===== src/rtl/audio_pkg.sv =====
// Shared types and defaults for the audio serial-to-parallel path.
package audio_pkg;

    localparam int DEF_WORD_W     = 16;
    localparam int DEF_FIFO_DEPTH = 4;

    typedef logic [DEF_WORD_W-1:0] audio_word_t;

    typedef enum logic {
        IDLE  = 1'b0,
        SHIFT = 1'b1
    } deser_state_t;

endpackage


===== src/rtl/sync_fifo.sv =====
// First-word-fall-through synchronous FIFO with occupancy output.
// A push into a full FIFO is accepted only when a pop happens on the same edge.
module sync_fifo #(
    parameter int WIDTH = 16,
    parameter int DEPTH = 4
) (
    input  logic                     clock,
    input  logic                     reset_n,
    input  logic                     push,
    input  logic [WIDTH-1:0]         wr_data,
    input  logic                     pop,
    output logic [WIDTH-1:0]         rd_data,
    output logic                     valid,
    output logic                     full,
    output logic [$clog2(DEPTH):0]   level
);

    localparam int AW    = $clog2(DEPTH);
    localparam int LVL_W = AW + 1;

    logic [WIDTH-1:0] mem [DEPTH];
    logic [AW-1:0]    wr_ptr;
    logic [AW-1:0]    rd_ptr;
    logic             push_en;
    logic             pop_en;

    assign valid   = (level != '0);
    assign full    = (level == LVL_W'(DEPTH));
    assign pop_en  = pop && valid;
    assign push_en = push && (!full || pop_en);
    // Output forced to zero while empty so it reads 0 straight out of reset.
    assign rd_data = valid ? mem[rd_ptr] : '0;

    always_ff @(posedge clock) begin
        if (push_en) begin
            mem[wr_ptr] <= wr_data;
        end
    end

    always_ff @(posedge clock or negedge reset_n) begin
        if (!reset_n) begin
            wr_ptr <= '0;
            rd_ptr <= '0;
            level  <= '0;
        end else begin
            if (push_en) begin
                wr_ptr <= wr_ptr + 1'b1;
            end
            if (pop_en) begin
                rd_ptr <= rd_ptr + 1'b1;
            end
            case ({push_en, pop_en})
                2'b10:   level <= level + 1'b1;
                2'b01:   level <= level - 1'b1;
                default: level <= level;
            endcase
        end
    end

endmodule


===== src/rtl/deserializer.sv =====
// Serial audio deserializer: shifts MSB-first bits into words and buffers them
// in a FWFT FIFO. Handshake: a word moves on any edge where word_valid && word_ready.
module deserializer
    import audio_pkg::*;
#(
    parameter int WORD_W     = DEF_WORD_W,
    parameter int FIFO_DEPTH = DEF_FIFO_DEPTH
) (
    input  logic                          clock,
    input  logic                          reset_n,
    input  logic                          enable,
    input  logic                          audio_data,
    output logic [WORD_W-1:0]             word_out,
    output logic                          word_valid,
    input  logic                          word_ready,
    output logic                          done,
    output logic [$clog2(WORD_W)-1:0]     bit_count,
    output logic [$clog2(FIFO_DEPTH):0]   fifo_level,
    output logic                          overrun,
    input  logic                          overrun_clear,
    output logic                          state_dbg
);

    localparam int                CNT_W    = $clog2(WORD_W);
    localparam logic [CNT_W-1:0]  LAST_BIT = CNT_W'(WORD_W - 1);

    deser_state_t      state;
    deser_state_t      state_nxt;
    logic [WORD_W-2:0] shreg;
    logic              shift_en;
    logic              push;
    logic              fifo_full;
    logic [WORD_W-1:0] push_word;

    assign state_dbg = state;
    assign push_word = {shreg, audio_data};

    // Sampling is gated by enable alone so the first high cycle already captures bit 0.
    always_comb begin
        state_nxt = state;
        shift_en  = 1'b0;
        push      = 1'b0;
        case (state)
            IDLE: begin
                if (enable) begin
                    state_nxt = SHIFT;
                    shift_en  = 1'b1;
                end
            end
            SHIFT: begin
                if (enable) begin
                    shift_en = 1'b1;
                end else begin
                    state_nxt = IDLE;
                end
            end
            default: state_nxt = IDLE;
        endcase
        push = shift_en && (bit_count == LAST_BIT);
    end

    always_ff @(posedge clock or negedge reset_n) begin
        if (!reset_n) begin
            state <= IDLE;
        end else begin
            state <= state_nxt;
        end
    end

    always_ff @(posedge clock or negedge reset_n) begin
        if (!reset_n) begin
            shreg     <= '0;
            bit_count <= '0;
            done      <= 1'b0;
        end else begin
            done <= push;
            if (!shift_en) begin
                shreg     <= '0;
                bit_count <= '0;
            end else begin
                shreg     <= push_word[WORD_W-2:0];
                bit_count <= push ? '0 : bit_count + 1'b1;
            end
        end
    end

    // A set on the same edge as a clear wins so no drop event is lost.
    always_ff @(posedge clock or negedge reset_n) begin
        if (!reset_n) begin
            overrun <= 1'b0;
        end else if (push && fifo_full && !(word_valid && word_ready)) begin
            overrun <= 1'b1;
        end else if (overrun_clear) begin
            overrun <= 1'b0;
        end
    end

    sync_fifo #(
        .WIDTH (WORD_W),
        .DEPTH (FIFO_DEPTH)
    ) u_fifo (
        .clock   (clock),
        .reset_n (reset_n),
        .push    (push),
        .wr_data (push_word),
        .pop     (word_ready),
        .rd_data (word_out),
        .valid   (word_valid),
        .full    (fifo_full),
        .level   (fifo_level)
    );

endmodule


===== config.mk =====
export PLATFORM = ihp-sg13g2
export DESIGN_NAME = deserializer
export DESIGN_NICKNAME = d
export VERILOG_FILES = /design/src/rtl/audio_pkg.sv /design/src/rtl/sync_fifo.sv /design/src/rtl/deserializer.sv
export SDC_FILE = /design/constraint.sdc
export NUM_CORES = 1
export LEC_CHECK = 0
export BUFFER_PORTS_ARGS = -buffer_cell sg13g2_buf_2
export CAP_MARGIN = 20
export CORE_MARGIN = 17
export CORE_UTILIZATION = 59
export DETAILED_ROUTE_END_ITERATION = 10
export PLACE_DENSITY = 0.86
export SYNTH_ARGS = -nofsm -noshare
export SYNTH_HDL_FRONTEND = slang
export SYNTH_HIERARCHICAL = 1
export SYNTH_SLANG_ARGS = --single-unit

===== constraint.sdc =====
create_clock -name clock -period 1.3 [get_ports clock]
set_input_delay 0.13 -clock clock [delete_from_list [all_inputs] [get_ports clock]]
set_output_delay 0.13 -clock clock [all_outputs]
set_load 0.05 [all_outputs]

# Word-level counts from Yosys, hierarchy flattened

Memory sizes are Yosys's and may differ from the RTL's.
Index checks and enable logic that the tools add are counted.

Register bits after elaboration: 29
Latch bits: 0
Bits in writable memories: 64
Memory bits (read-only): 0
Input bits: 6
Output and inout port bits: 27
Memories kept: 1

Memories:

| name       | depth | bits a word | rd ports | clocked after Yosys merged registers in | wr ports | line            | RTL |
|---|---|---|---|---|---|---|---|
| u_fifo.mem | 4     | 16          | 1        | 0                                       | 1        | sync_fifo.sv:21 | `logic [WIDTH-1:0] mem [DEPTH];` |

Add/sub/neg operators: 5
$mul: 0
Divide/modulo/power cells: 0
Magnitude comparators: 0
Eq/ne operators: 4
Shift-type cells: 0
Multiplexer cells: 10
Bitwise gates (word level): 0
Reductions and logical operators: 11

Operator list:

| kind                | count |
|---|---|
| $mux 16             | 1 |
| $mux 15             | 1 |
| $mux 4              | 2 |
| $pmux 3 s2          | 1 |
| $logic_and 1x1->1   | 5 |
| $mux 1              | 5 |
| $add 2x1->2 const B | 2 |
| $add 4x1->4 const B | 1 |
| $eq 4x4->1 const B  | 1 |
| $reduce_bool 2->1   | 2 |
| $add 3x1->3 const B | 1 |
| $eq 3x3->1 const B  | 1 |
| $reduce_bool 3->1   | 1 |
| $sub 3x1->3 const B | 1 |
| $eq 2x1->1 const B  | 1 |
| $eq 2x2->1 const B  | 1 |
| $logic_not 1->1     | 2 |
| $logic_or 1x1->1    | 1 |

# Logic depth before layout (Yosys ltp)

Gate-level depths: netlist of the first run.

Word-level depth: 6
Gate-level depth with buffers: 9

# By module

The synthesis of the first run kept the hierarchy.

Modules (own cells, without submodules):

| module       | instances | cells each | area each (um2) | seq. area each (um2) |
|---|---|---|---|---|
| sync_fifo    | 1         | 225        | 6203.4          | 3478.2 |
| deserializer | 1         | 54         | 1388.0          | 1077.8 |

# Least setup slack after synthesis of the first run

Ideal clock, no wire load.

Kind: register to register
Start: register bit_count[0]
End: memory u_fifo.mem[1][13]
Arrival time: 1.305 ns
Required time: 1.178 ns
Setup slack: -0.127 ns
Stages on the path, launching flop included: 10
Buffers on the path: 3
Period minus slack after synthesis: 1.427 ns
Path through: dfrbpq_1 nand3_1 nor2_2 buf_8 nand2_1 a21oi_2 nor2b_2 buf_8 buf_16 mux2_1

Cells in the longest elaborated chain, start to end: 5

RTL lines:

| element                      | line               | RTL |
|---|---|---|
| from (decl)                  | deserializer.sv:17 | `output logic [$clog2(WORD_W)-1:0] bit_count,` |
| from (signal assigned)       | deserializer.sv:82 | `bit_count <= push ? '0 : bit_count + 1'b1;` |
| $eq 4x4->1                   | deserializer.sv:59 | `push = shift_en && (bit_count == LAST_BIT);` |
| $logic_and 1x1->1            | deserializer.sv:59 |  |
| via push                     | deserializer.sv:31 | `logic push;` |
| $logic_and 1x1->1            | sync_fifo.sv:30    | `assign push_en = push && (!full \|\| pop_en);` |
| $mux 1                       | sync_fifo.sv:35    | `if (push_en) begin` |
| $mux 1 (implied by the code) | sync_fifo.sv:36    | `mem[wr_ptr] <= wr_data;` |
| to (decl)                    | sync_fifo.sv:21    |  |

The timed path passes the listed nets, and every way through them passes these cells.

# Final worst setup path of the first run

Start: register u_fifo.rd_ptr[0]
End: output word_out[4]

Cells in the longest elaborated chain, start to end: 2

RTL lines:

| element                | line               | RTL |
|---|---|---|
| from (decl)            | sync_fifo.sv:23    | `logic [AW-1:0] rd_ptr;` |
| from (signal assigned) | sync_fifo.sv:50    | `rd_ptr <= rd_ptr + 1'b1;` |
| $mem_v2 4x16           | --                 |  |
| $mux 16                | sync_fifo.sv:32    | `assign rd_data = valid ? mem[rd_ptr] : '0;` |
| to (decl)              | deserializer.sv:13 | `output logic [WORD_W-1:0] word_out,` |

No other way between the ends.

==> key figures, run 1 <==
Run status
  • Status: complete, but fails checks
  • Violated checks: max-fanout violations

Cells and area
  • FILL cells: 451
  • Nets: 428
  • Area grow syn2layout: 21.37%
  • Layout cell share with drive strength beyond 1: 0.2276
  • # diodes: 0
  • Design Area, Final: 0.009214 mm²

GRT
  • Largest net degree at the start of global routing: 17
  • GR Overflow Total: 0
  • Gr usage total: 0.07704
  • First-pass GRT wire length: 18400 µm
  • Number of global-route vias before repair: 2603
  • Antenna violations before repair: 0

Placement
  • PortBufs: 32
  • Placer congestion estimate: 0.5028
  • DP Wirelength: 8175 µm
  • Area post-placement: 0.008257 mm²

Clocking
  • Clk buf depth: 2
  • CTS tree: built
  • Clock slew at reported path FFs: 40 ps
  • Worst-skew pair later-pin latency: 330 ps
  • CTS buffer count: 17
  • Htree depth: 4
  • Clk sink count: 93
  • Root Buffer: buf_4

Critical path
  • Critical path data required time: 1170 ps
  • CP Max Fanout: 7
  • Crit path DAT: 1130 ps
  • Startpoint Class: register
  • Crit Path Class: register to output pin
  • Critical Path End Type: output pin

Route
  • Via/cell ratio: 5.476
  • # DRC: 0
  • 1st-iter DRT viols: 125
  • First-pass DRT Iterations: 4
  • Via Count: 2382
  • Post-route ant nets: 0
  • Routed len/inst: 27.02 µm
  • Final WL: 11750 µm

Logic synthesis
  • Main combinational cell family by area after synthesis: multiplexers
  • Netlist Area Pre-Place: 0.007591 mm²
  • Synth warn: 4
  • Compound-cell area share of the yosys netlist: 0.01099
  • Avg Cell Area, Syn: 27.21 µm²
  • Mux cell area share after synthesis: 0.2347
  • Synth Instances: 279
  • Xor and xnor fraction of the mapped netlist area: 0.01530
  • Seq cells post-synth: 93
  • Yosys cell types: 33
  • Seq/Total Area, Yosys: 0.6001
  • Simple-Gate Fraction of Synth Area: 0.08413

Power and ir drop
  • Worst vdd ir: 11230 µV
  • Final Power: 6.733 mW
  • Leakage Power: 273.6 nW
  • Pwr/cell area: 730.7 mW/mm²

Floorplanning
  • Area of the core: 0.01237 mm²
  • Tapcells: 0
  • Die height: 147.4 µm
  • Starting Density: 0.6139
  • Die area: 0.02174 mm²
  • Ports: 33
  • Row cnt: 29
  • Die Wd: 147.4 µm

STA
  • Final period utilization: 0.9672
  • Clock Skews: 4.292 ps
  • RSZ-0062 raised after global routing: yes
  • Max-fanout violation count: 1
  • Rel. slew slack: 0.9027
  • Tmin final: 1257 ps
  • Max-slew violations: 0
  • Setup violators final: 0
  • Final Hold Fails: 0
  • Worst-margin pin slew: 243.9 ps
  • Max Fclk: 0.7953 GHz

Job
  • Max-cap violations: 0

Min path
  • Hold Path Class: input port to register
kinds of logic after synthesis:
family / count (synthesis)
DFF: 93
muxes: 80
and+or+nand+nor: 68
buffers and inverters: 21
AOI/OAI and AO/OA: 8
xor gates and xnor gates: 8
other: 1
layer usage:
| layer | GRT usage | up-vias | share of wire | routed length [µm] |
|---|---|---|---|---|
| Metal5 | 0 | - | 0 | 0 |
| Metal4 | 0 | 0 | 0.022 | 264 |
| Metal3 | 0.1096 | 34 | 0.39 | 4628 |
| Metal2 | 0.2108 | 1041 | 0.58 | 6860 |
| Metal1 | - | 1307 | - | - |
Yosys cell counts:
cell      instances  area share
buf_8             7       0.022
o21ai_1           2      0.0024
buf_4             4      0.0076
buf_2             2      0.0024
nand2_2           1      0.0014
nand2b_1          1      0.0012
tiehi             1     0.00096
nor3_1            2      0.0024
buf_16            3       0.018
nor2_2            2      0.0029
inv_1             3      0.0022
a21o_1            1      0.0017
nor2b_1          20       0.024
nand4_1           1      0.0014
nor3_2            1      0.0022
nor2_1            4      0.0038
xnor2_1           5      0.0096
a22oi_1           1      0.0014
a21oi_2           1      0.0019
and4_2            1      0.0022
nand3b_1          2      0.0033
dfrbpq_1         93        0.60
and3_1            1      0.0017
buf_1             2      0.0019
mux4_1           16       0.080
and2_1           20       0.024
nor2b_2           2      0.0033
nand2_1           6      0.0057
mux2_1           58        0.14
xor2_1            3      0.0057
nand3_1           4      0.0048
a21oi_1           3      0.0036
mux2_2            6       0.016
critical path, stage by stage (launching register included):
cell and delay (ps):
dfrbpq_2 220, buf_8 110, mux4_1 210, nor2b_1 140, buf_8 110
report_power, final:
group | internal, mW | total (mW) | switching, mW
registers | 3.93 | 3.99 | 0.0535
clock network | 1.04 | 1.76 | 0.720
logic | 0.672 | 0.988 | 0.315
total | 5.64 | 6.73 | 1.09
cell type report:
class	instances	area, µm²	share of cell area
tie	64	464.5	0.05041
clock inverter	3	16.33	0.001772
sequential	93	4569	0.4959
multi-input combinational	164	2645	0.2871
timing repair buffer	79	1023	0.1111
clock buffer	29	479.0	0.05199
inverter	3	16.33	0.001772
worst paths after layout:
kind / startpoint / endpoint / slack [ps] / cells past startpoint
worst max-delay path: u_fifo/rd_ptr[0] / word_out[4] / 40 / 4
worst min-delay path: word_ready / u_fifo/rd_ptr[0] / 20 / 3
worst max register to register: bit_count[2] / u_fifo/mem[1][0] / 60 / 7
worst min register to register: u_fifo/mem[0][9] / u_fifo/mem[0][9] / 320 / 1
max in group asynchronous: reset_n / u_fifo/wr_ptr[1] / 540 / 4
min in group asynchronous: reset_n / shreg[9] / 390 / 2
timing repair:
item | CTS | global route
pin swaps | 1 | 4
setup buffers | 3 | 10
resized for setup | 21 | 33
hold endpoints to repair | 2 | 2
hold buffers | 2 | 1
setup endpoints to repair | 37 | 78
registers in the layout, summed over array words and instances (netlist names):
name	cells
state_dbg	1
bit_count	4
u_fifo/rd_ptr	2
overrun	1
u_fifo/wr_ptr	2
u_fifo/level	3
shreg	15
done	1
u_fifo/mem	64
through the flow:
stage	hold slack [ps]	setup slack, ps	setup TNS [ps]	util	cells
floorplan	162.2	-2.621	-25.89	-	342
global placement	265.3	14.39	0	0.6678	388
detailed placement	277.3	-9.101	-14.06	0.6678	388
CTS	9.321	-28.11	-61.69	0.7209	424
global route	-0.04685	-44.00	-141.7	0.7451	435
finish	18.84	42.66	0	0.7451	435
layout by cell type, fill, tap and decap left out, types with 2 or more instances in the layout:
master | Yosys | final
buf_4 | 4 | 13
o21ai_1 | 2 | 2
a21oi_1 | 3 | 3
nand3_1 | 4 | 4
xnor2_1 | 5 | 5
nor2b_2 | 2 | 7
inv_1 | 3 | 6
nand2_1 | 6 | 5
mux4_1 | 16 | 16
and2_1 | 20 | 20
dfrbpq_2 | 0 | 7
nor2_2 | 2 | 3
nor3_1 | 2 | 2
dfrbpq_1 | 93 | 86
buf_1 | 2 | 35
mux2_1 | 58 | 58
nor2_1 | 4 | 3
buf_2 | 2 | 23
buf_8 | 7 | 34
nand3b_1 | 2 | 2
tiehi | 1 | 64
mux2_2 | 6 | 6
nand2_2 | 1 | 2
dlygate4sd3_1 | 0 | 3
xor2_1 | 3 | 3
nor2b_1 | 20 | 15
Power figures use the tool's default switching activity.
==> inputs of run 2 (changes only) <==
Settings changed: ABC_CLOCK_PERIOD_IN_PS set to 1100, CORE_UTILIZATION 59 to 53, PLACE_DENSITY 0.86 to 0.82.
Clock period 1.3 ns to 1.1 ns, I/O delays scaled along.
==> run 2 against run 1 <==
  * The flow finishes with violations (max-fanout violations, negative setup slack)
  * Register-to-register slack worse by 210 ps
  * Global-route usage is 0.52 points lower
  * Routed wire length is 1.9% lower
  * Clock skew hardly changed
  * Final area is 4.2% higher
  * Sequential power is 18% higher
  * Combinational power is 17% higher
  * Worst setup slack worse by 190 ps
  * Worst hold slack better by 43 ps
  * Critical path type is now register to register
  * Largest cell class unchanged
==> key figures, run 2 (synthesis gave the netlist of run 1 again) <==
STA
  • Worst-margin pin slew: 242.0 ps (-1.881 ps)
  • Setup violators final: 81 (+81)
  • Setup ws final: -150.6 ps (-193.3 ps)
  • Max-slew violations: 0 (unchanged)
  • Max Fclk: 0.7996 GHz
  • Final period utilization: 1.137
  • WHS: 61.41 ps (+42.57 ps)
  • Max-fanout violation count: 1 (unchanged)
  • Final Hold Fails: 0 (unchanged)
  • Clock Skews: 4.732 ps (+0.4408 ps)
  • Rel. slew slack: 0.9035 (about the same)
  • Setup_tns: -8186 ps (-8186 ps)
  • RSZ-0062 raised after global routing: yes
  • Tmin final: 1251 ps

Floorplanning
  • Area of the core: 0.01395 mm² (+13%)
  • Row cnt: 31 (+6.9%)
  • Die Wd: 153.7 µm (+4.2%)
  • Die area: 0.02362 mm² (+8.7%)
  • Ports: 33 (unchanged)
  • Die height: 153.7 µm (+4.2%)
  • Starting Density: 0.5442 (-0.06972)
  • Tapcells: 0 (unchanged)

Power and ir drop
  • Leakage Power: 353.3 nW (+29%)
  • Worst vdd ir: 6799 µV (-39%)
  • Pwr/cell area: 825.1 mW/mm² (+13%)

GRT
  • First-pass GRT wire length: 18740 µm (+1.9%)
  • Number of global-route vias before repair: 2778 (+6.7%)
  • Antenna violations before repair: 0 (unchanged)
  • Largest net degree at the start of global routing: 17 (unchanged)
  • GR Overflow Total: 0 (unchanged)
  • Gr usage total: 0.07180 (-0.005248)

Cells and area
  • Most common cell after layout, fill and taps aside: dfrbpq_1
  • Most frequent cells in the layout: dfrbpq_1, tiehi, mux2_1
  • # diodes: 0 (unchanged)
  • Top reg by flops: u_fifo/mem
  • Largest regs: u_fifo/mem x64, shreg x15, bit_count x4
  • Nets: 450 (+5.1%)
  • Max FFs per register: 64 (unchanged)
  • Layout cell share with drive strength beyond 1: 0.2675 (+0.03996)
  • Fin cells: 456 (+4.8%)
  • Area grow syn2layout: 26.43%

Route
  • Post-route ant nets: 0 (unchanged)
  • # DRC: 0 (unchanged)
  • 1st-iter DRT viols: 85 (-32%)
  • Routed len/inst: 25.28 µm (-6.4%)
  • First-pass DRT Iterations: 4 (unchanged)
  • Via/cell ratio: 5.401 (-1.4%)
  • Via Count: 2463 (+3.4%)
  • Final WL: 11530 µm (-1.9%)

Clocking
  • Clk buf depth: 2 (unchanged)
  • Worst-skew pair later-pin latency: 340 ps (about the same)
  • Htree depth: 4 (unchanged)
  • Root Buffer: buf_4
  • Clock slew at reported path FFs: 40 ps (about the same)
  • Clk sink count: 93 (unchanged)
  • CTS buffer count: 17 (unchanged)
  • CTS tree: built

Critical path
  • Max stage delay on crit path: 190 ps (-30 ps)
  • CP Max Fanout: 8 (+1)
  • Crit path max-delay cell type: dfrbpq_2
  • Startpoint Class: register
  • Critical path data required time: 1320 ps (+150 ps)
  • Worst-path cell chain: nand3_1 -> nor2_2 -> buf_1 -> inv_2 -> nor2_2 -> buf_1 -> nand3b_1 -> buf_2 -> buf_8 -> mux2_1
  • Crit path DAT: 1470 ps (+340 ps)
  • Worst Path Buf+Inv: 5 (+3)
  • Critical Path End Type: register
  • Crit Path Class: register to register
  • Family with the most delay on the worst path: buffers and inverters

Placement
  • Placed Cells: 396 (+2.1%)
  • DP Wirelength: 8103 µm (-0.88%)
  • PortBufs: 32 (unchanged)
  • Worst Setup Slack post-DPL: -72.22 ps (-63.12 ps)
  • Placer congestion estimate: 0.5357 (+6.5%)

Min path
  • Hold Path Class: input port to register

Run status
  • Status: complete, but fails checks
  • Violated checks: max-fanout violations, negative setup slack

Job
  • Max-cap violations: 0 (unchanged)
run 2: cell types whose count changed in the layout (fill, tap and decap cells not counted), sizes merged:
cell,previous run,this run
buf,105,124
dlygate4sd3,3,5
run 2: final timing paths:
kind,from,to,slack (ps),cells past startpoint
min,enable,done,60,4
max,bit_count[2],u_fifo/mem[0][12],-150,10
max in group asynchronous,reset_n,shreg[10],440,3
max reg2reg,bit_count[2],u_fifo/mem[0][12],-150,10
min reg2reg,u_fifo/mem[0][5],u_fifo/mem[0][5],320,1
min in group asynchronous,reset_n,shreg[7],350,2
run 2: power by group:
| part | switching [mW] | internal, mW |
|---|---|---|
| Sequential | 0.0542 | 4.65 |
| Combinational | 0.358 | 0.801 |
| Clock | 0.838 | 1.22 |
run 2: per-layer routing:
layer   global-route usage  up-vias  wire, µm
Metal5                   0        -         0
Metal4                   0        0        81
Metal3              0.1097       29      4787
Metal2              0.1866     1082      6657
Metal1                   -     1352         -
run 2: cell type report:
cell class	count	area, µm²
clock buffers	28	471.7
tie cells	64	464.5
repair buffers	101	1352
fillers	576	4351
inverters	3	30.84
multi-input cells	164	2691
flip-flops and latches	93	4572
clock inverters	3	16.33
run 2: tightest hold or removal path, delay by kind of cell:
family	cells	cell delay [ps]
buffers and inverters	2	150
AND/OR/NAND/NOR	2	90
run 2: metrics by stage:
step | power (mW) | cell area (µm²) | utilization
after floorplan | 5.610 | 8125 | -
after global placement | 5.817 | 8435 | 0.6047
after detailed placement | 5.822 | 8435 | 0.6047
after CTS | 7.925 | 9393 | 0.6734
after global routing | 8.147 | 9598 | 0.6881
final | 7.920 | 9598 | 0.6881
run 2: repair_timing:
item	4_1_cts	5_1_grt
endpoints found under the setup margin	80	85
pin swaps	4	5
setup buffers	18	13
gates resized for setup	44	28
hold endpoints to repair	10	0
hold buffers	5	0
==> inputs of run 3 (changes only) <==
Settings changed: ABC_AREA set to 1, CORE_UTILIZATION 53 to 54.
==> run 3 against run 2 <==
  * The flow still finishes with violations (max-fanout violations, negative setup slack)
  * Critical endpoint is now word_out[12]
  * Flip-flop and latch count stayed put
  * Via count is 55% higher
  * Synthesized cell count is 68% higher
  * First-iteration DRC count grew to 4.6 times the previous value
  * Largest cell class unchanged
==> key figures, run 3 <==
Placement
  • Area post-placement: 0.008838 mm² (+4.8%)
  • DP Wirelength: 9991 µm (+23%)
  • PortBufs: 32 (unchanged)
  • Placer congestion estimate: 0.4852 (-9.4%)

Run status
  • Violated checks: max-fanout violations, negative setup slack
  • Status: complete, but fails checks

Critical path
  • CP Launch Point: u_fifo/rd_ptr[0]
  • R2R Setup Slk: -150 ps (about the same)
  • Startpoint Class: register
  • Crit Path Class: register to output pin
  • R2R depth: 10 (unchanged)
  • Critical Path End Type: output pin
  • Crit path DAT: 1170 ps (-300 ps)
  • R2R Path Start: bit_count[1]
  • R2R Path End: u_fifo/mem[1][6]
  • Critical path data required time: 990 ps (-330 ps)
  • CP Max Fanout: 8 (unchanged)
  • Setup crit end: word_out[12]

Clocking
  • Clk buf depth: 2 (unchanged)
  • Htree depth: 4 (unchanged)
  • CTS tree: built
  • CTS buffer count: 17 (unchanged)
  • Clk sink count: 93 (unchanged)
  • Clock slew at reported path FFs: 40 ps (about the same)
  • Worst-skew pair later-pin latency: 340 ps (about the same)
  • Root Buffer: buf_4

Route
  • Routed len/inst: 26.45 µm (+4.6%)
  • 1st-iter DRT viols: 391 (+360%)
  • Via Count: 3813 (+55%)
  • Post-route ant nets: 0 (unchanged)
  • Metal3 wire len: 6506 µm (+36%)
  • Final WL: 17270 µm (+50%)
  • Metal4 routed WL: 1159 µm (+1300%)
  • Via/cell ratio: 5.839 (+8.1%)
  • Max layer used: Metal5
  • # DRC: 0 (unchanged)
  • Wl on Metal2: 9568 µm (+44%)
  • First-pass DRT Iterations: 4 (unchanged)

STA
  • Worst-margin pin slew: 265.7 ps (+23.71 ps)
  • Max Fclk: 0.7812 GHz (-2.3%)
  • Setup violators final: 81 (unchanged)
  • Setup ws final: -180.2 ps (-29.56 ps)
  • Max-slew violations: 0 (unchanged)
  • Final Hold Fails: 0 (unchanged)
  • Clock Skews: 6.276 ps (+1.544 ps)
  • RSZ-0062 raised after global routing: yes
  • Max-fanout violation count: 1 (unchanged)
  • Final period utilization: 1.164 (+0.02687)
  • Rel. slew slack: 0.8940 (-0.009458)
  • Tmin final: 1280 ps (+29.56 ps)

Cells and area
  • Area grow syn2layout: 33.72%
  • # diodes: 0 (unchanged)
  • Largest regs: u_fifo/mem x64, shreg x15, bit_count x4
  • Max FFs per register: 64 (unchanged)
  • Top reg by flops: u_fifo/mem
  • Nets: 648 (+44%)
  • FILL cells: 534 (-7.3%)
  • Layout cell share with drive strength beyond 1: 0.2695 (+0.001981)
  • Most common cell after layout, fill and taps aside: dfrbpq_1
  • Most frequent cells in the layout: dfrbpq_1, o21ai_1, tiehi
  • Design Area, Final: 0.01084 mm² (+13%)

GRT
  • GR Overflow Total: 0 (unchanged)
  • Antenna violations before repair: 0 (unchanged)
  • First-pass GRT wire length: 24560 µm (+31%)
  • Largest net degree at the start of global routing: 17 (unchanged)
  • Number of global-route vias before repair: 3636 (+31%)
  • Gr usage total: 0.08944 (+0.01765)

Logic synthesis
  • Synth warn: 4 (unchanged)
  • Top cells by count, synth: dfrbpq_1, o21ai_1, nand2_1
  • Avg Cell Area, Syn: 17.28 µm² (-37%)
  • Most common cell in the netlist: dfrbpq_1
  • Netlist Area Pre-Place: 0.008103 mm² (+6.7%)
  • Yosys top cell by area: dfrbpq_1
  • Seq/Total Area, Yosys: 0.5622 (-0.03790)
  • Largest cells by area after synthesis: dfrbpq_1, o21ai_1, nand2_1
  • Top cell type's share of synthesized area: 0.5622 (-0.03790)
  • Yosys cell types: 24 (-27%)
  • Synth Instances: 469 (+68%)
  • Seq cells post-synth: 93 (unchanged)
  • Ys flop type: dfrbpq_1

Power and ir drop
  • Pwr/cell area: 1022 mW/mm² (+24%)
  • Final Power: 11.07 mW (+40%)
  • Leakage Power: 321.3 nW (-9.0%)
  • Worst vdd ir: 29810 µV (+340%)

Floorplanning
  • Row cnt: 31 (unchanged)
  • Tapcells: 0 (unchanged)
  • Die height: 156.5 µm (+1.8%)
  • Starting Density: 0.5672 (+0.02296)
  • Ports: 33 (unchanged)
  • Die Wd: 156.5 µm (+1.8%)
  • Die area: 0.02449 mm² (+3.7%)
  • Area of the core: 0.01429 mm² (+2.4%)

Min path
  • Hold Path Class: input port to register
  • Hold Crit Depth: 4 (unchanged)

Job
  • Max-cap violations: 0 (unchanged)
run 3: layout make-up:
cell class                 count  area (µm²)  area share
clock buffer                  27       464.5     0.04287
clock inverter                 3       16.33    0.001507
inverter                      61       353.8     0.03265
multi-input combinational    285        2707      0.2498
sequential                    93        4570      0.4218
tie                           64       464.5     0.04287
timing repair buffer         120        2259      0.2085
run 3: layer usage:
| layer | vias to the layer above | track usage |
|---|---|---|
| Metal5 | - | 0 |
| Metal4 | 4 | 0.002792 |
| Metal3 | 154 | 0.1243 |
| Metal2 | 1784 | 0.2446 |
| Metal1 | 1871 | - |
run 3: through the flow:
step / setup slack (ps) / hold slack (ps) / TNS (ps) / utilization / cells
floorplan: -88.01 / 142.2 / -5487 / - / 532
global placement: -1.067 / 245.9 / -1.067 / 0.6186 / 595
CTS: -120.7 / 8.497 / -3596 / 0.7236 / 647
global route: -244.4 / 47.19 / -13130 / 0.7584 / 653
detailed placement: -78.22 / 243.2 / -1861 / 0.6186 / 595
finish: -180.2 / 44.38 / -7551 / 0.7584 / 653
run 3: worst min-delay path by stage:
| stage | end | startpoint | slack, ps |
|---|---|---|---|
| CTS | u_fifo/rd_ptr[0] | word_ready | 8 |
| global route | overrun | word_ready | 50 |
| finish | overrun | word_ready | 40 |
| floorplan | state_dbg | enable | 140 |
| detailed placement | state_dbg | enable | 240 |
| global placement | state_dbg | enable | 250 |
run 3: logic make-up (layout without fill, tap and decap cells):
logic type,count (synthesis),in the layout,synth area share
AOI/OAI and AO/OA,116,116,0.1299
other,1,64,0.0008957
and+or+nand+nor,164,164,0.1704
xor gates and xnor gates,5,5,0.008957
buffers and inverters,90,211,0.1276
DFF,93,93,0.5622
run 3: worst max-delay path, cell delays in order (launching register included):
cell and delay [ps]:
dfrbpq_2 210, buf_2 140, nand2b_1 80, nand3_1 150
a21oi_2 150, buf_8 120
run 3: timing repair:
item	CTS	global route
endpoints found under the setup margin	71	85
hold endpoints to repair	10	0
hold buffers	4	0
pin swaps	24	16
resized for setup	113	40
setup buffers	18	8
run 3: where the power goes:
part	switching [mW]	internal (mW)	total (mW)
clock network	0.894	1.21	2.10
registers	0.0603	4.73	4.79
logic	2.22	1.96	4.18
total	3.18	7.89	11.1
